File: src/rtl/ir_pkg.sv
// rtl/ir_pkg.sv - shared NEC infrared frame constants, state encoding and command codes
package ir_pkg;

  typedef enum logic [2:0] {
    TX_IDLE         = 3'd0,
    TX_LEADER_MARK  = 3'd1,
    TX_LEADER_SPACE = 3'd2,
    TX_BIT_MARK     = 3'd3,
    TX_BIT_SPACE    = 3'd4,
    TX_STOP_MARK    = 3'd5
  } ir_tx_state_t;

  localparam int LEADER_MARK_UNITS  = 16;
  localparam int LEADER_SPACE_UNITS = 8;
  localparam int ONE_SPACE_UNITS    = 3;
  localparam int ZERO_SPACE_UNITS   = 1;
  localparam int FRAME_UNITS        = 121;

  localparam logic [7:0] CMD_UP    = 8'h18;
  localparam logic [7:0] CMD_DOWN  = 8'h52;
  localparam logic [7:0] CMD_LEFT  = 8'h08;
  localparam logic [7:0] CMD_RIGHT = 8'h5A;

endpackage

File: src/rtl/ir_nec_transmitter_if.sv
// rtl/ir_nec_transmitter_if.sv - frame request and IR output bundle for the NEC transmitter
interface ir_nec_transmitter_if;
  logic       start;
  logic [7:0] address;
  logic [7:0] command;
  logic       busy;
  logic       done;
  logic       envelope;
  logic       ir_out;

  modport master (
    output start, address, command,
    input  busy, done, envelope, ir_out
  );

  modport slave (
    input  start, address, command,
    output busy, done, envelope, ir_out
  );
endinterface

File: src/rtl/ir_carrier_gen.sv
// rtl/ir_carrier_gen.sv - gated 50% duty carrier divider; parks at phase 1 while disabled
module ir_carrier_gen #(
  parameter int CARRIER_HALF = 658
) (
  input  logic i_clk,
  input  logic i_rst,
  input  logic i_enable,
  output logic o_carrier
);

  localparam int CW = (CARRIER_HALF > 1) ? $clog2(CARRIER_HALF) : 1;
  localparam logic [CW-1:0] HALF_LAST = CW'(CARRIER_HALF - 1);

  logic [CW-1:0] r_count;
  logic          r_phase;

  // Parking at phase 1 guarantees every mark opens with the LED on.
  always_ff @(posedge i_clk or posedge i_rst) begin
    if (i_rst) begin
      r_count <= '0;
      r_phase <= 1'b1;
    end else if (!i_enable) begin
      r_count <= '0;
      r_phase <= 1'b1;
    end else if (r_count == HALF_LAST) begin
      r_count <= '0;
      r_phase <= ~r_phase;
    end else begin
      r_count <= r_count + 1'b1;
    end
  end

  assign o_carrier = r_phase;

endmodule

File: src/rtl/ir_nec_transmitter.sv
// rtl/ir_nec_transmitter.sv - NEC frame sequencer: leader, 32 data bits LSB first, stop mark
module ir_nec_transmitter
  import ir_pkg::*;
#(
  parameter int CLOCKS_PER_UNIT = 28125,
  parameter int CARRIER_HALF    = 658
) (
  input  logic                  i_clk,
  input  logic                  i_rst,
  ir_nec_transmitter_if.slave   bus
);

  localparam logic [2:0] S_IDLE         = TX_IDLE;
  localparam logic [2:0] S_LEADER_MARK  = TX_LEADER_MARK;
  localparam logic [2:0] S_LEADER_SPACE = TX_LEADER_SPACE;
  localparam logic [2:0] S_BIT_MARK     = TX_BIT_MARK;
  localparam logic [2:0] S_BIT_SPACE    = TX_BIT_SPACE;
  localparam logic [2:0] S_STOP_MARK    = TX_STOP_MARK;

  localparam int TW = (CLOCKS_PER_UNIT > 1) ? $clog2(CLOCKS_PER_UNIT) : 1;
  localparam logic [TW-1:0] TICK_LAST = TW'(CLOCKS_PER_UNIT - 1);

  logic [2:0]    r_state;
  logic [TW-1:0] r_tick;
  logic [4:0]    r_units;
  logic [4:0]    r_bit_idx;
  logic [31:0]   r_shreg;
  logic          r_space_one;
  logic          r_busy;
  logic          r_done;
  logic          r_env;

  logic [4:0]    w_seg_last;
  logic          w_unit_end;
  logic          w_seg_end;
  logic          w_carrier;

  always_comb begin
    w_seg_last = 5'd0;
    case (r_state)
      S_LEADER_MARK:  w_seg_last = 5'(LEADER_MARK_UNITS - 1);
      S_LEADER_SPACE: w_seg_last = 5'(LEADER_SPACE_UNITS - 1);
      S_BIT_SPACE:    w_seg_last = r_space_one ? 5'(ONE_SPACE_UNITS - 1)
                                               : 5'(ZERO_SPACE_UNITS - 1);
      default:        w_seg_last = 5'd0;
    endcase
  end

  // Segments only end on a unit-tick wrap, so the frame cannot drift.
  assign w_unit_end = (r_tick == TICK_LAST);
  assign w_seg_end  = w_unit_end && (r_units == w_seg_last);

  always_ff @(posedge i_clk or posedge i_rst) begin
    if (i_rst) begin
      r_state     <= S_IDLE;
      r_tick      <= '0;
      r_units     <= '0;
      r_bit_idx   <= '0;
      r_shreg     <= '0;
      r_space_one <= 1'b0;
      r_busy      <= 1'b0;
      r_done      <= 1'b0;
      r_env       <= 1'b0;
    end else begin
      r_done <= 1'b0;
      if (r_state == S_IDLE) begin
        if (bus.start) begin
          r_state   <= S_LEADER_MARK;
          r_busy    <= 1'b1;
          r_env     <= 1'b1;
          r_tick    <= '0;
          r_units   <= '0;
          r_bit_idx <= '0;
          r_shreg   <= {~bus.command, bus.command, ~bus.address, bus.address};
        end
      end else begin
        r_tick <= w_unit_end ? '0 : r_tick + 1'b1;
        if (w_unit_end) begin
          r_units <= w_seg_end ? 5'd0 : r_units + 5'd1;
        end
        if (w_seg_end) begin
          case (r_state)
            S_LEADER_MARK: begin
              r_state <= S_LEADER_SPACE;
              r_env   <= 1'b0;
            end
            S_LEADER_SPACE: begin
              r_state <= S_BIT_MARK;
              r_env   <= 1'b1;
            end
            S_BIT_MARK: begin
              r_state     <= S_BIT_SPACE;
              r_env       <= 1'b0;
              r_space_one <= r_shreg[0];
              r_shreg     <= {1'b0, r_shreg[31:1]};
            end
            S_BIT_SPACE: begin
              r_env <= 1'b1;
              if (r_bit_idx < 5'd31) begin
                r_state   <= S_BIT_MARK;
                r_bit_idx <= r_bit_idx + 5'd1;
              end else begin
                r_state <= S_STOP_MARK;
              end
            end
            default: begin
              r_state <= S_IDLE;
              r_busy  <= 1'b0;
              r_env   <= 1'b0;
              r_done  <= 1'b1;
            end
          endcase
        end
      end
    end
  end

  ir_carrier_gen #(
    .CARRIER_HALF (CARRIER_HALF)
  ) u_carrier (
    .i_clk     (i_clk),
    .i_rst     (i_rst),
    .i_enable  (r_env),
    .o_carrier (w_carrier)
  );

  assign bus.busy     = r_busy;
  assign bus.done     = r_done;
  assign bus.envelope = r_env;
  assign bus.ir_out   = r_env & w_carrier;

endmodule
File: src/flat_wrapper.sv
// flat-port wrapper written by rule: the top's interface ports become plain ports
module ir_nec_transmitter_flat import ir_pkg::*;
#(
  parameter int CLOCKS_PER_UNIT = 28125,
  parameter int CARRIER_HALF    = 658
)
  (i_clk, i_rst, bus_start, bus_address, bus_command, bus_busy, bus_done, bus_envelope, bus_ir_out);
  ir_nec_transmitter_if bus_i ();
  input  logic i_clk;
  input  logic i_rst;
  input wire logic [$bits(bus_i.start)-1:0] bus_start;
  input wire logic [$bits(bus_i.address)-1:0] bus_address;
  input wire logic [$bits(bus_i.command)-1:0] bus_command;
  output wire logic [$bits(bus_i.busy)-1:0] bus_busy;
  output wire logic [$bits(bus_i.done)-1:0] bus_done;
  output wire logic [$bits(bus_i.envelope)-1:0] bus_envelope;
  output wire logic [$bits(bus_i.ir_out)-1:0] bus_ir_out;
  assign bus_i.start = bus_start;
  assign bus_i.address = bus_address;
  assign bus_i.command = bus_command;
  assign bus_busy = bus_i.busy;
  assign bus_done = bus_i.done;
  assign bus_envelope = bus_i.envelope;
  assign bus_ir_out = bus_i.ir_out;
  ir_nec_transmitter #(.CLOCKS_PER_UNIT(CLOCKS_PER_UNIT), .CARRIER_HALF(CARRIER_HALF)) u_core (.i_clk(i_clk), .i_rst(i_rst), .bus(bus_i));
endmodule
File: config.mk
export PLATFORM = ihp-sg13g2
export DESIGN_NAME = ir_nec_transmitter_flat
export DESIGN_NICKNAME = d
export VERILOG_FILES = /design/src/rtl/ir_pkg.sv /design/src/rtl/ir_nec_transmitter_if.sv /design/src/rtl/ir_carrier_gen.sv /design/src/rtl/ir_nec_transmitter.sv /design/src/flat_wrapper.sv
export SDC_FILE = /design/constraint.sdc
export NUM_CORES = 1
export LEC_CHECK = 0
export BUFFER_PORTS_ARGS = -buffer_cell sg13g2_buf_2
export CELL_PAD_IN_SITES_DETAIL_PLACEMENT = 1
export CELL_PAD_IN_SITES_GLOBAL_PLACEMENT = 2
export CORE_UTILIZATION = 44
export CTS_CLUSTER_DIAMETER = 40
export DETAILED_ROUTE_END_ITERATION = 6
export PLACE_DENSITY_LB_ADDON = 0.1
export SYNTH_ARGS = -nofsm -noshare
export SYNTH_HDL_FRONTEND = slang
export SYNTH_SLANG_ARGS = --single-unit
File: constraint.sdc
create_clock -name i_clk -period 6.1 [get_ports i_clk]
set_clock_uncertainty 0.2 [all_clocks]
set_input_delay 0.915 -clock i_clk [delete_from_list [all_inputs] [get_ports i_clk]]
set_output_delay 0.915 -clock i_clk [all_outputs]
set_load 0.005 [all_outputs]
Word level (Yosys, flattened, before mapping)

Index checks and enable logic that the tools add are counted.

Logic and storage cells: 82
Register bits after elaboration: 75
Input port bits: 19
Output and inout port bits: 4

Reductions and logical operators: 15
Magnitude comparators: 1
Bitwise gates (word level): 5
Add/sub/neg operators: 4
Equal/unequal tests: 10
Muxes and demuxes: 36

Operators with widths:

| cell                                                                  | count |
|---|---|
| 32-bit 2-to-1 mux                                                     | 4 |
| 15-bit 2-to-1 mux                                                     | 3 |
| 5-bit 2-to-1 mux                                                      | 8 |
| 10-bit 2-to-1 mux                                                     | 2 |
| 8-bit NOT                                                             | 2 |
| 15-bit by 1-bit adder with 15-bit output, second input constant       | 1 |
| 15-bit equality test, second input constant                           | 1 |
| 5-bit case mux with 3 select lines                                    | 1 |
| 1-bit 2-to-1 mux                                                      | 12 |
| 3-bit 2-to-1 mux                                                      | 4 |
| 3-bit case mux with 4 select lines                                    | 1 |
| 10-bit by 1-bit adder with 10-bit output, second input constant       | 1 |
| 5-bit by 1-bit adder with 5-bit output, second input constant         | 2 |
| 10-bit equality test, second input constant                           | 1 |
| 2-bit nonzero test                                                    | 5 |
| 3-bit AND reduction                                                   | 3 |
| 3-bit by 2-bit equality test with 1-bit output, second input constant | 2 |
| 5-bit equality test                                                   | 1 |
| 5-bit < comparator, second input constant                             | 1 |
| 2-bit inequality test, second input constant                          | 2 |
| 2-bit AND reduction                                                   | 2 |
| 4-bit AND reduction                                                   | 1 |
| 4-bit OR reduction                                                    | 1 |
| 3-bit by 1-bit equality test with 1-bit output, second input constant | 1 |
| 8 further kinds                                                       | 9 |

Depth between registers and ports, before layout

Gate-level depths: netlist of the first run.

Depth after elaboration: 7
Mapped depth: 10
Gate-level depth less buffers: 6

By module

A second synthesis of the first run with hierarchy kept.

Cell total of the unflattened synthesis: 391
Area, all modules: 7099.7 um^2

By module, submodules not included:

| module             | area an instance (um^2) | cells an instance | sequential area each (um^2) | instances |
|---|---|---|---|---|
| ir_nec_transmitter | 6141.7                  | 337               | 3086.3                      | 1 |
| ir_carrier_gen     | 958.0                   | 54                | 538.9                       | 1 |

Least setup slack after synthesis of the first run

Ideal clock, no wire load.

Path type: input port to flip-flop
Start: input bus_start
End: register u_core.r_shreg[10]
Arrival time: 1.409 ns
Setup time: 0.132 ns
Stages on the path: 5
Data required time: 5.768 ns
Path buffers: 2
Path slack: 4.359 ns
Path through: and2_1 > buf_2 > buf_1 > and2_1 > a221oi_1

Cells in the longest elaborated chain, start to end: 2

RTL lines:

| element                                | line                     | text |
|---|---|---|
| from (decl)                            | flat_wrapper.sv:11       | `input wire logic [$bits(bus_i.start)-1:0] bus_start;` |
| 2-bit inequality test (no source line) | -                        |  |
| 3-bit AND reduction (no source line)   | -                        |  |
| to (signal assigned)                   | ir_nec_transmitter.sv:74 | `r_shreg <= {~bus.command, bus.command, ~bus.address, bus.address};` |
| to (signal assigned)                   | ir_nec_transmitter.sv:95 | `r_shreg <= {1'b0, r_shreg[31:1]};` |
| to (decl)                              | ir_nec_transmitter.sv:27 | `logic [31:0] r_shreg;` |

No other way between the ends.
A chain may end at the register's enable or synchronous reset.

Worst setup path after layout of the first run

Start: register u_core.r_tick[6]
End: register u_core.r_shreg[8]

Cells in the longest elaborated chain, start to end: 4

RTL lines:

| element                              | line                     | text |
|---|---|---|
| from (decl)                          | ir_nec_transmitter.sv:24 | `logic [TW-1:0] r_tick;` |
| from (signal assigned)               | ir_nec_transmitter.sv:77 | `r_tick <= w_unit_end ? '0 : r_tick + 1'b1;` |
| 15-bit equality test                 | ir_nec_transmitter.sv:50 | `assign w_unit_end = (r_tick == TICK_LAST);` |
| 1-bit logical AND                    | ir_nec_transmitter.sv:51 | `assign w_seg_end = w_unit_end && (r_units == w_seg_last);` |
| 2-bit nonzero test (no source line)  | -                        |  |
| 3-bit AND reduction (no source line) | -                        |  |

No other way between the ends.

==> results of run 1 <==
logic make-up (layout without fill, tap and decap cells):
kind of cell / Yosys count / count (layout) / synth area share
buf+inv: 69 / 127 / 0.0750
xor+xnor: 15 / 15 / 0.0312
compound gates: 95 / 95 / 0.156
flops: 74 / 74 / 0.519
mux: 2 / 2 / 0.00519
simple gates: 164 / 164 / 0.214
cell usage after synthesis, drive strengths merged, types with 7 or more instances:
library cell / n / area [µm²]
dfrbpq: 74 / 3630
inv: 48 / 261
nor2: 35 / 254
o21ai: 35 / 318
a221oi: 32 / 464
nand2: 32 / 232
and2: 31 / 281
buf: 21 / 263
nand3: 14 / 127
a21oi: 13 / 123
a21o: 12 / 152
nand4: 10 / 109
nor4: 10 / 152
nand2b: 8 / 72.6
nor3: 8 / 72.6
xnor2: 8 / 116
xor2: 7 / 102
state kept, by name, indices dropped and copies added, names as in the netlist:
| name | flops |
|---|---|
| u_core.u_carrier.r_count | 10 |
| u_core.bus.busy | 1 |
| u_core.r_space_one | 1 |
| u_core.bus.done | 1 |
| u_core.r_tick | 15 |
| u_core.u_carrier.o_carrier | 1 |
| u_core.r_shreg | 32 |
| u_core.r_state | 3 |
| u_core.r_units | 5 |
| u_core.r_bit_idx | 5 |
through the flow:
| step | power, mW | util | hold slack, ns | instances | instance area [µm²] |
|---|---|---|---|---|---|
| 2_1_floorplan | 0.621 | - | 0.0729 | 419 | 6990 |
| 3_3_place_gp | 0.628 | 0.471 | 0.0922 | 454 | 7170 |
| 3_5_place_dp | 0.628 | 0.471 | 0.0957 | 454 | 7170 |
| 4_1_cts | 0.962 | 0.499 | 0.0959 | 477 | 7600 |
| 5_1_grt | 0.983 | 0.499 | 0.119 | 477 | 7600 |
| 6_report | 0.954 | 0.499 | 0.101 | 477 | 7600 |
worst max-delay path, stage by stage (launching register included):
cell      delay [ns]
dfrbpq_1        0.24
nand4_1         0.24
nor4_2          0.20
nand2_1         0.13
nor4_2          0.22
and2_1          0.20
buf_1           0.19
buf_1           0.16
buf_1           0.16
a221oi_1        0.11
how the worst max path moves through the flow:
stage                                  from                           to  slack (ns)
after floorplan                       i_rst              u_core.bus.busy        3.49
after global placement                i_rst  u_core.u_carrier.r_count[9]        3.94
final                      u_core.r_tick[6]            u_core.r_shreg[8]        3.92
after CTS                  u_core.r_tick[6]            u_core.r_shreg[8]        3.91
after detailed placement              i_rst  u_core.u_carrier.r_count[7]        3.88
after global routing      u_core.r_state[0]           u_core.r_shreg[12]        3.75
cell type report:
type | count | share of cell area
inverter | 48 | 0.0344
multi-input combinational | 276 | 0.374
clock inverter | 6 | 0.00430
clock buffer | 17 | 0.0516
sequential | 74 | 0.477
timing repair buffer | 56 | 0.0588
cell usage in the layout (no fill, tap or decap), drive strengths merged, types with 4 or more instances in the layout:
| cell | n |
|---|---|
| o21ai | 35 |
| a21o | 12 |
| nor2b | 4 |
| xor2 | 7 |
| nand3 | 14 |
| and4 | 4 |
| nand2 | 32 |
| and2 | 31 |
| a221oi | 32 |
| inv | 54 |
| dfrbpq | 74 |
| buf | 73 |
| nor2 | 35 |
| nand4 | 10 |
| a21oi | 13 |
| nor4 | 10 |
| xnor2 | 8 |
| nor3 | 8 |
| nand2b | 8 |
metal layers:
metal	up-vias	wire, µm	global-route usage
Metal1	1629	-	-
Metal2	1410	7040	0.177
Metal3	37	5410	0.105
Metal4	0	142	0
Metal5	-	0	0
power groups by stage:
| stage | clock (mW) | sequential [mW] | combinational [mW] |
|---|---|---|---|
| 6_report | 0.332 | 0.609 | 0.0128 |
| 5_1_grt | 0.360 | 0.609 | 0.0143 |
| 4_1_cts | 0.339 | 0.609 | 0.0132 |
| 3_5_place_dp | 0 | 0.615 | 0.0132 |
| 3_3_place_gp | 0 | 0.615 | 0.0128 |
| 2_1_floorplan | 0 | 0.616 | 0.00473 |
==> flow_summary_export.csv, run 1 <==
group,metric,value,unit
status,status,"complete, but fails checks",
status,violations,"max-fanout violations",
synthesis,syn_area,6990,µm²
power_and_ir_drop,powerDensity,126,nW/µm²
placement,post-place-ws,3.88,ns
cts,cts-root-buf,"buf_4",
global_route,grt_max_degree,17,
power_and_ir_drop,p_leak,468,nW
route,wl_per_cell,26.4,µm
synthesis,synth.ff_latch_count,74,
cells_and_area,fill_cells,1044,
power_and_ir_drop,ir_worst_vdd,1.52,mV
timing,rsz0062_at_grt,"no",
critical_path,path_class,"flip-flop to flip-flop",
timing,slew-limit-headroom,0.830,
power_and_ir_drop,swShare,0.146,
critical_path,r2r-end,"u_core.r_shreg[8]",
route,num_vias,3076,
critical_path,r2r_start,"u_core.r_tick[6]",
timing,min_period_over_period,0.357,
die,core_area,15200,µm²
cells_and_area,multiInputGateArea,2840,µm²
synthesis,yosysWarnings,1,
die,start_util,0.459,
timing,worstMarginPinSlew,0.427,ns
cts,h-tree-depth,4,
critical_path,start_kind,"flip-flop",
cts,postCtsResizedCells,0,
die,tap_cells,0,
route,drt-initial-drc-count,185,
power_and_ir_drop,p_switching,0.140,mW
timing,fmax,460,MHz
timing,finalMaxSlewViolations,0,
die,die_h,161,µm
route,dr.pass1.iters,4,
cells_and_area,area_growth,8.70,%
critical_path,critPathArrivalTime,2.17,ns
power_and_ir_drop,power.share.sequential,0.639,
route,drtAntennaViolNets,0,
global_route,antenna_found_initial,0,
cts,cts_tree,"done",
placement,io_buffers,22,
min_path,min_to,"u_core.r_shreg[15]",
min_path,holdCritStartpoint,"u_core.r_shreg[16]",
cells_and_area,drive_above_1_share,0.0964,
cells_and_area,antenna_cells,0,
synthesis,avgSynthCellArea,16.7,µm²
synthesis,synth_cells,419,
cts,path_clk_slew,0.03,ns
global_route,grt.total_usage,0.0687,
timing,hold_viol_final,0,
die,core.rowCount,32,
placement,place.gp.congestion,0.456,
cells_and_area,seqCellArea,3630,µm²
cts,cts_num_sinks,74,
cts,clock_latency,0.33,ns
min_path,hold_depth,2,
synthesis,ys_seq_area_frac,0.519,
route,via_per_inst,6.45,
critical_path,rrSetupSlack,3.92,ns
power_and_ir_drop,power.share.clock,0.348,
timing,finalSetupViolCount,0,
route,wl,12.6,mm
cells_and_area,nNetsFinal,492,
cts,hold_buffers,0,
cts,cts_max_path_buffers,2,
flow_run,cap_violations,0,
timing,fin_setup_tns,0,ns
synthesis,synth_ff_type,"dfrbpq_1",
global_route,grt-ovfl-total,0,
timing,drv_fanout,1,
power_and_ir_drop,comb_power_share,0.013,
cts,postCtsSetupBuffers,0,
cts,cts_buffers,17,
die,dieArea,25900,µm²
timing,layout_min_cycle_time,2.18,ns
power_and_ir_drop,intPower,0.814,mW
critical_path,required,6.10,ns
synthesis,syn_nets,438,
global_route,grt_pass1_vias,3408,
critical_path,ff2ff_path_depth,9,
die,die-width,161,µm
critical_path,critPathMaxFanout,7,
placement,hpwl,9.35,mm
die,io_pins,23,
min_path,min_path_type,"flip-flop to flip-flop",
synthesis,synth_cell_types,31,
critical_path,end_kind,"flip-flop",
timing,setup_ws,3.92,ns
global_route,grt_pass1_wl,21.0,mm
route,remaining_drc_errors,0,
No activity file was read; power rests on OpenSTA's default activity.
==> inputs of run 2 (changes only) <==
Settings changed: CORE_UTILIZATION 44 to 41.
Clock period 6.1 ns to 2.19 ns, I/O delays scaled along.
==> run 2 against run 1 <==
Effect of this change:
- the run still ends with max-fanout violations unresolved
- design area grew 5.2%
- combinational power grew to 4.6 times the previous value
- final cell count rose by 6.1%
- non-clock buffer count is 29 higher
- fmax increased by 12%
- via count rose by 2.7%
- worst hold slack got worse by 0.016 ns
- power grew to 2.8 times the previous value
- critical path depth decreased by 1
- global-route usage up 0.090 points
- die area increased by 5.7%
- critical path type unchanged
- critical endpoint unchanged
==> flow_summary_export.csv, run 2 (synthesized netlist as in run 1, its figures left out) <==
group,metric,value,unit
min_path,holdCritStartpoint,"bus_start",
critical_path,required,2.19,ns
timing,drv_fanout,1,
route,wl_metal2,7.18,mm
timing,whs,0.0848,ns
timing,layout_min_cycle_time,1.94,ns
route,wl,13.0,mm
route,wl_per_cell,25.7,µm
placement,place.gp.congestion,0.458,
power_and_ir_drop,powerDensity,337,nW/µm²
cts,hold_buffers,16,
cells_and_area,reg.largest.list,"u_core.r_shreg: 32 flops, u_core.r_tick: 15 flops, u_core.u_carrier.r_count: 10 flops",
power_and_ir_drop,p_leak,549,nW
cts,h-tree-depth,4,
status,violations,"max-fanout violations",
critical_path,r2r-end,"u_core.r_shreg[8]",
critical_path,worst_path_max_delay_cell,"dfrbpq_1",
critical_path,path_class,"flip-flop to flip-flop",
cts,cts_buffers,17,
critical_path,rrSetupSlack,0.25,ns
die,dieArea,27400,µm²
critical_path,path_cells,"nand4_1 -> nor4_2 -> nand2_1 -> nor4_2 -> and2_1 -> buf_1 -> buf_1 -> a221oi_1",
route,remaining_drc_errors,0,
route,dr.pass1.iters,4,
cells_and_area,layout_commonest_cell,"dfrbpq_1",
cells_and_area,largest_reg_flops,32,
timing,min_period_over_period,0.885,
die,start_util,0.418,
cts,cts_tree,"done",
timing,hold_viol_final,0,
critical_path,crit_start,"u_core.r_tick[6]",
cts,postCtsSetupBuffers,0,
die,tap_cells,0,
min_path,hold_depth,3,
die,die_h,166,µm
critical_path,cp_slowest_stage_delay,0.24,ns
flow_run,cap_violations,0,
critical_path,critPathArrivalTime,1.94,ns
cts,cts-root-buf,"buf_4",
critical_path,start_kind,"flip-flop",
die,io_pins,23,
critical_path,end_kind,"flip-flop",
cells_and_area,regMostFlops,"u_core.r_shreg",
cells_and_area,drive_above_1_share,0.0988,
cells_and_area,antenna_cells,0,
cts,postCtsResizedCells,0,
die,die-width,166,µm
cts,path_clk_slew,0.03,ns
placement,io_buffers,22,
cells_and_area,area_growth,14.3,%
cts,cts_num_sinks,74,
min_path,min_to,"u_core.r_units[2]",
route,dr_wl_metal4,33,µm
timing,finalSetupViolCount,0,
die,core_area,16700,µm²
power_and_ir_drop,ir_worst_vdd,3.21,mV
critical_path,critPathBufInv,2,
timing,slew-limit-headroom,0.878,
cts,clock_latency,0.33,ns
route,dr_wl_metal3,5.81,mm
global_route,grt.total_usage,0.0696,
min_path,min_path_type,"input pin to flip-flop",
timing,fmax,516,MHz
global_route,antenna_found_initial,0,
global_route,grt_max_degree,17,
cts,cts_max_path_buffers,2,
route,drt-initial-drc-count,119,
global_route,grt-ovfl-total,0,
timing,worstMarginPinSlew,0.305,ns
critical_path,r2r_start,"u_core.r_tick[6]",
global_route,grt_pass1_vias,3547,
cells_and_area,most-common-layout-cells,"dfrbpq_1 (74), inv_1 (54), buf_1 (43)",
timing,rsz0062_at_grt,"no",
route,num_vias,3160,
status,status,"complete, but fails checks",
route,via_per_inst,6.25,
timing,finalMaxSlewViolations,0,
timing,fin_setup_tns,0,ns
cells_and_area,fill_cells,1123,
cells_and_area,nNetsFinal,521,
placement,hpwl,9.63,mm
critical_path,ff2ff_path_depth,8,
die,core.rowCount,34,
critical_path,critPathMaxFanout,7,
critical_path,critPathTopFamily,"simple AND/OR/NAND/NOR gates",
route,drtAntennaViolNets,0,
global_route,grt_pass1_wl,21.8,mm
## run 2: cell count changes in the layout (fill, tap and decap cells not counted), sizes merged
cell,before,now
buf,73,86
dlygate4sd3,0,16
## run 2: per-layer routing
| layer | vias up | share of wire | GRT usage |
|---|---|---|---|
| Metal5 | - | 0 | 0 |
| Metal4 | 0 | 0.0025 | 0 |
| Metal3 | 10 | 0.45 | 0.110 |
| Metal2 | 1462 | 0.55 | 0.175 |
| Metal1 | 1688 | - | - |
## run 2: per-stage QoR
stage	util	setup WS [ns]	power, mW	instance area (µm²)	cells
2_1_floorplan	-	0.166	1.73	6990	419
3_3_place_gp	0.436	0.326	1.75	7300	466
3_5_place_dp	0.437	0.216	1.76	7300	467
4_1_cts	0.478	0.216	2.72	7990	506
5_1_grt	0.478	0.0436	2.78	7990	506
6_report	0.478	0.252	2.69	7990	506
## run 2: how the worst max path moves through the flow
stage | depth (start not counted) | end
final | 8 | u_core.r_shreg[8]
after global routing | 8 | u_core.r_shreg[8]
after CTS | 8 | u_core.r_shreg[8]
after detailed placement | 8 | u_core.r_shreg[4]
after global placement | 8 | u_core.r_shreg[10]
after floorplan | 1 | u_core.bus.busy
## run 2: tightest hold or removal path: stages
cell	delay, ns
buf_2	0.10
nand3b_1	0.09
o21ai_1	0.05
## run 2: area by class of cell
cell class	instances	area (µm²)	share of cell area
timing repair buffer	85	838	0.105
clock buffer	17	392	0.0491
inverter	48	261	0.0327
sequential	74	3630	0.454
clock inverter	6	32.7	0.00409
multi-input combinational	276	2840	0.355
## run 2: report_power, final
part	internal (mW)	switching (mW)
clock	0.558	0.377
combinational	0.0315	0.0274
sequential	1.70	0
==> inputs of run 3 (changes only) <==
Settings changed: REMOVE_ABC_BUFFERS set to 1.
==> run 3 against run 2 <==
Effect of this change:
- the flow still finishes with violations (max-fanout violations)
- combinational power up 3%
- global-route usage increased by 0.052 points
- flip-flop and latch count did not move
- final cell count up 0.79%
- power grew 0.36%
- sequential share of layout area down 0.12 points
- count of clock-buffer cells in the layout unchanged
- design area rose by 0.27%
- via count increased by 1.0%
- critical path depth did not move
- fmax down 0.60%
- critical path type unchanged
- critical endpoint is now u_core.r_shreg[21]
==> flow_summary_export.csv, run 3 (synthesized netlist as in run 1, its figures left out) <==
group,metric,value,unit
power_and_ir_drop,power.share.sequential,0.628,
placement,post-place-ws,0.230,ns
cells_and_area,largest_reg_flops,32,
die,start_util,0.418,
power_and_ir_drop,p_leak,540,nW
cts,cts_tree,"done",
global_route,grt.total_usage,0.0701,
critical_path,required,2.20,ns
cts,postCtsResizedCells,0,
route,dr_wl_metal3,5.73,mm
power_and_ir_drop,ir_worst_vdd,2.33,mV
route,via_per_inst,6.26,
route,dr_wl_metal4,58,µm
cts,hold_buffers,16,
critical_path,start_kind,"flip-flop",
power_and_ir_drop,p_switching,0.413,mW
cts,postCtsSetupBuffers,0,
die,die-width,166,µm
timing,fin_setup_tns,0,ns
timing,worstMarginPinSlew,0.358,ns
cells_and_area,antenna_cells,0,
status,status,"complete, but fails checks",
timing,min_period_over_period,0.890,
power_and_ir_drop,swShare,0.153,
flow_run,cap_violations,0,
die,core_area,16700,µm²
timing,fmax,513,MHz
timing,slew-limit-headroom,0.857,
critical_path,cp_slowest_stage_delay,0.24,ns
cells_and_area,reg.largest.list,"u_core.r_shreg: 32 flops, u_core.r_tick: 15 flops, u_core.u_carrier.r_count: 10 flops",
timing,layout_min_cycle_time,1.95,ns
cts,cts-root-buf,"buf_4",
cells_and_area,regMostFlops,"u_core.r_shreg",
global_route,grt_pass1_wl,21.7,mm
cts,h-tree-depth,4,
power_and_ir_drop,intPower,2.29,mW
route,wl_per_cell,25.9,µm
critical_path,path_class,"flip-flop to flip-flop",
placement,io_buffers,22,
timing,finalMaxSlewViolations,0,
global_route,grt_pass1_vias,3467,
critical_path,end_kind,"flip-flop",
global_route,grt_max_degree,17,
cells_and_area,nNetsFinal,525,
timing,hold_viol_final,0,
route,wl,13.2,mm
timing,rsz0062_at_grt,"no",
die,die_h,166,µm
route,drt-initial-drc-count,164,
die,io_pins,23,
cts,cts_buffers,17,
route,dr.pass1.iters,4,
cells_and_area,most-common-layout-cells,"dfrbpq_1 (74), inv_1 (54), buf_1 (43)",
critical_path,worst_path_max_delay_cell,"dfrbpq_1",
cts,path_clk_slew,0.04,ns
timing,drv_fanout,1,
cells_and_area,layout_commonest_cell,"dfrbpq_1",
placement,dpl_cell_area,7320,µm²
die,dieArea,27400,µm²
timing,finalSetupViolCount,0,
global_route,grt-ovfl-total,0,
power_and_ir_drop,powerDensity,337,nW/µm²
die,tap_cells,0,
die,core.rowCount,34,
cells_and_area,area_growth,14.6,%
route,num_vias,3193,
status,violations,"max-fanout violations",
critical_path,critPathArrivalTime,1.96,ns
cts,cts_max_path_buffers,2,
cts,cts_num_sinks,74,
critical_path,path_cells,"nand4_1 -> nor4_2 -> nand2_1 -> nor4_2 -> and2_1 -> buf_1 -> buf_1 -> a221oi_1",
route,drtAntennaViolNets,0,
power_and_ir_drop,comb_power_share,0.022,
cells_and_area,drive_above_1_share,0.106,
cells_and_area,fin_area,8010,µm²
placement,hpwl,9.67,mm
placement,place.gp.congestion,0.473,
route,wl_metal2,7.42,mm
min_path,min_path_type,"input pin to flip-flop",
critical_path,critPathMaxFanout,7,
cts,clock_latency,0.34,ns
timing,setup_ws,0.240,ns
route,remaining_drc_errors,0,
power_and_ir_drop,power.share.clock,0.350,
global_route,antenna_found_initial,0,
[run 3: changes by cell type in the layout (fill, tap and decap cells not counted), sizes merged]
| cell | change |
|---|---|
| buf | +4 |
[run 3: layout make-up]
cell class | instances | area [µm²]
multi-input cells | 276 | 2840
clock inverters | 6 | 32.7
repair buffers | 89 | 860
fillers | 1153 | 8710
flip-flops and latches | 74 | 3630
inverters | 48 | 261
clock buffers | 17 | 392
[run 3: worst paths after layout]
check	from	end	slack, ns	depth (start not counted)
min in group asynchronous	i_rst	u_core.r_shreg[24]	0.12	3
setup / recovery	u_core.r_tick[6]	u_core.r_shreg[21]	0.24	8
max in group asynchronous	i_rst	u_core.r_state[0]	1.22	6
setup reg to reg	u_core.r_tick[6]	u_core.r_shreg[21]	0.24	8
hold reg to reg	u_core.r_shreg[10]	u_core.r_shreg[10]	0.10	2
hold / removal	bus_start	u_core.r_units[2]	0.06	3
[run 3: through the flow]
step / total power, mW / std cells / util / hold WS, ns
6_report: 2.70 / 510 / 0.479 / 0.0598
5_1_grt: 2.79 / 510 / 0.479 / 0.0534
4_1_cts: 2.73 / 510 / 0.479 / 0.0680
3_5_place_dp: 1.76 / 471 / 0.438 / 0.0948
3_3_place_gp: 1.76 / 470 / 0.438 / 0.0930
2_1_floorplan: 1.73 / 398 / - / 0.0740
[run 3: per-layer routing]
metal / vias up / share of wire / global-route usage
Metal5: - / 0 / 0
Metal4: 0 / 0.0044 / 0
Metal3: 14 / 0.43 / 0.107
Metal2: 1484 / 0.56 / 0.181
Metal1: 1695 / - / -
[run 3: worst max-delay path, delay by kind of cell (launching register included)]
kind / cells / cell delay [ns]
buffers and inverters: 2 / 0.29
and+or+nand+nor: 5 / 0.99
AOI/OAI and AO/OA: 1 / 0.10
DFF: 1 / 0.24
[run 3: power groups by stage]
| stage | registers [mW] | clock network, mW | logic (mW) |
|---|---|---|---|
| after detailed placement | 1.71 | 0 | 0.0441 |
| after global routing | 1.70 | 1.03 | 0.0661 |
| after CTS | 1.70 | 0.968 | 0.0614 |
| after floorplan | 1.72 | 0 | 0.0131 |
| after global placement | 1.71 | 0 | 0.0424 |
| final | 1.70 | 0.944 | 0.0605 |
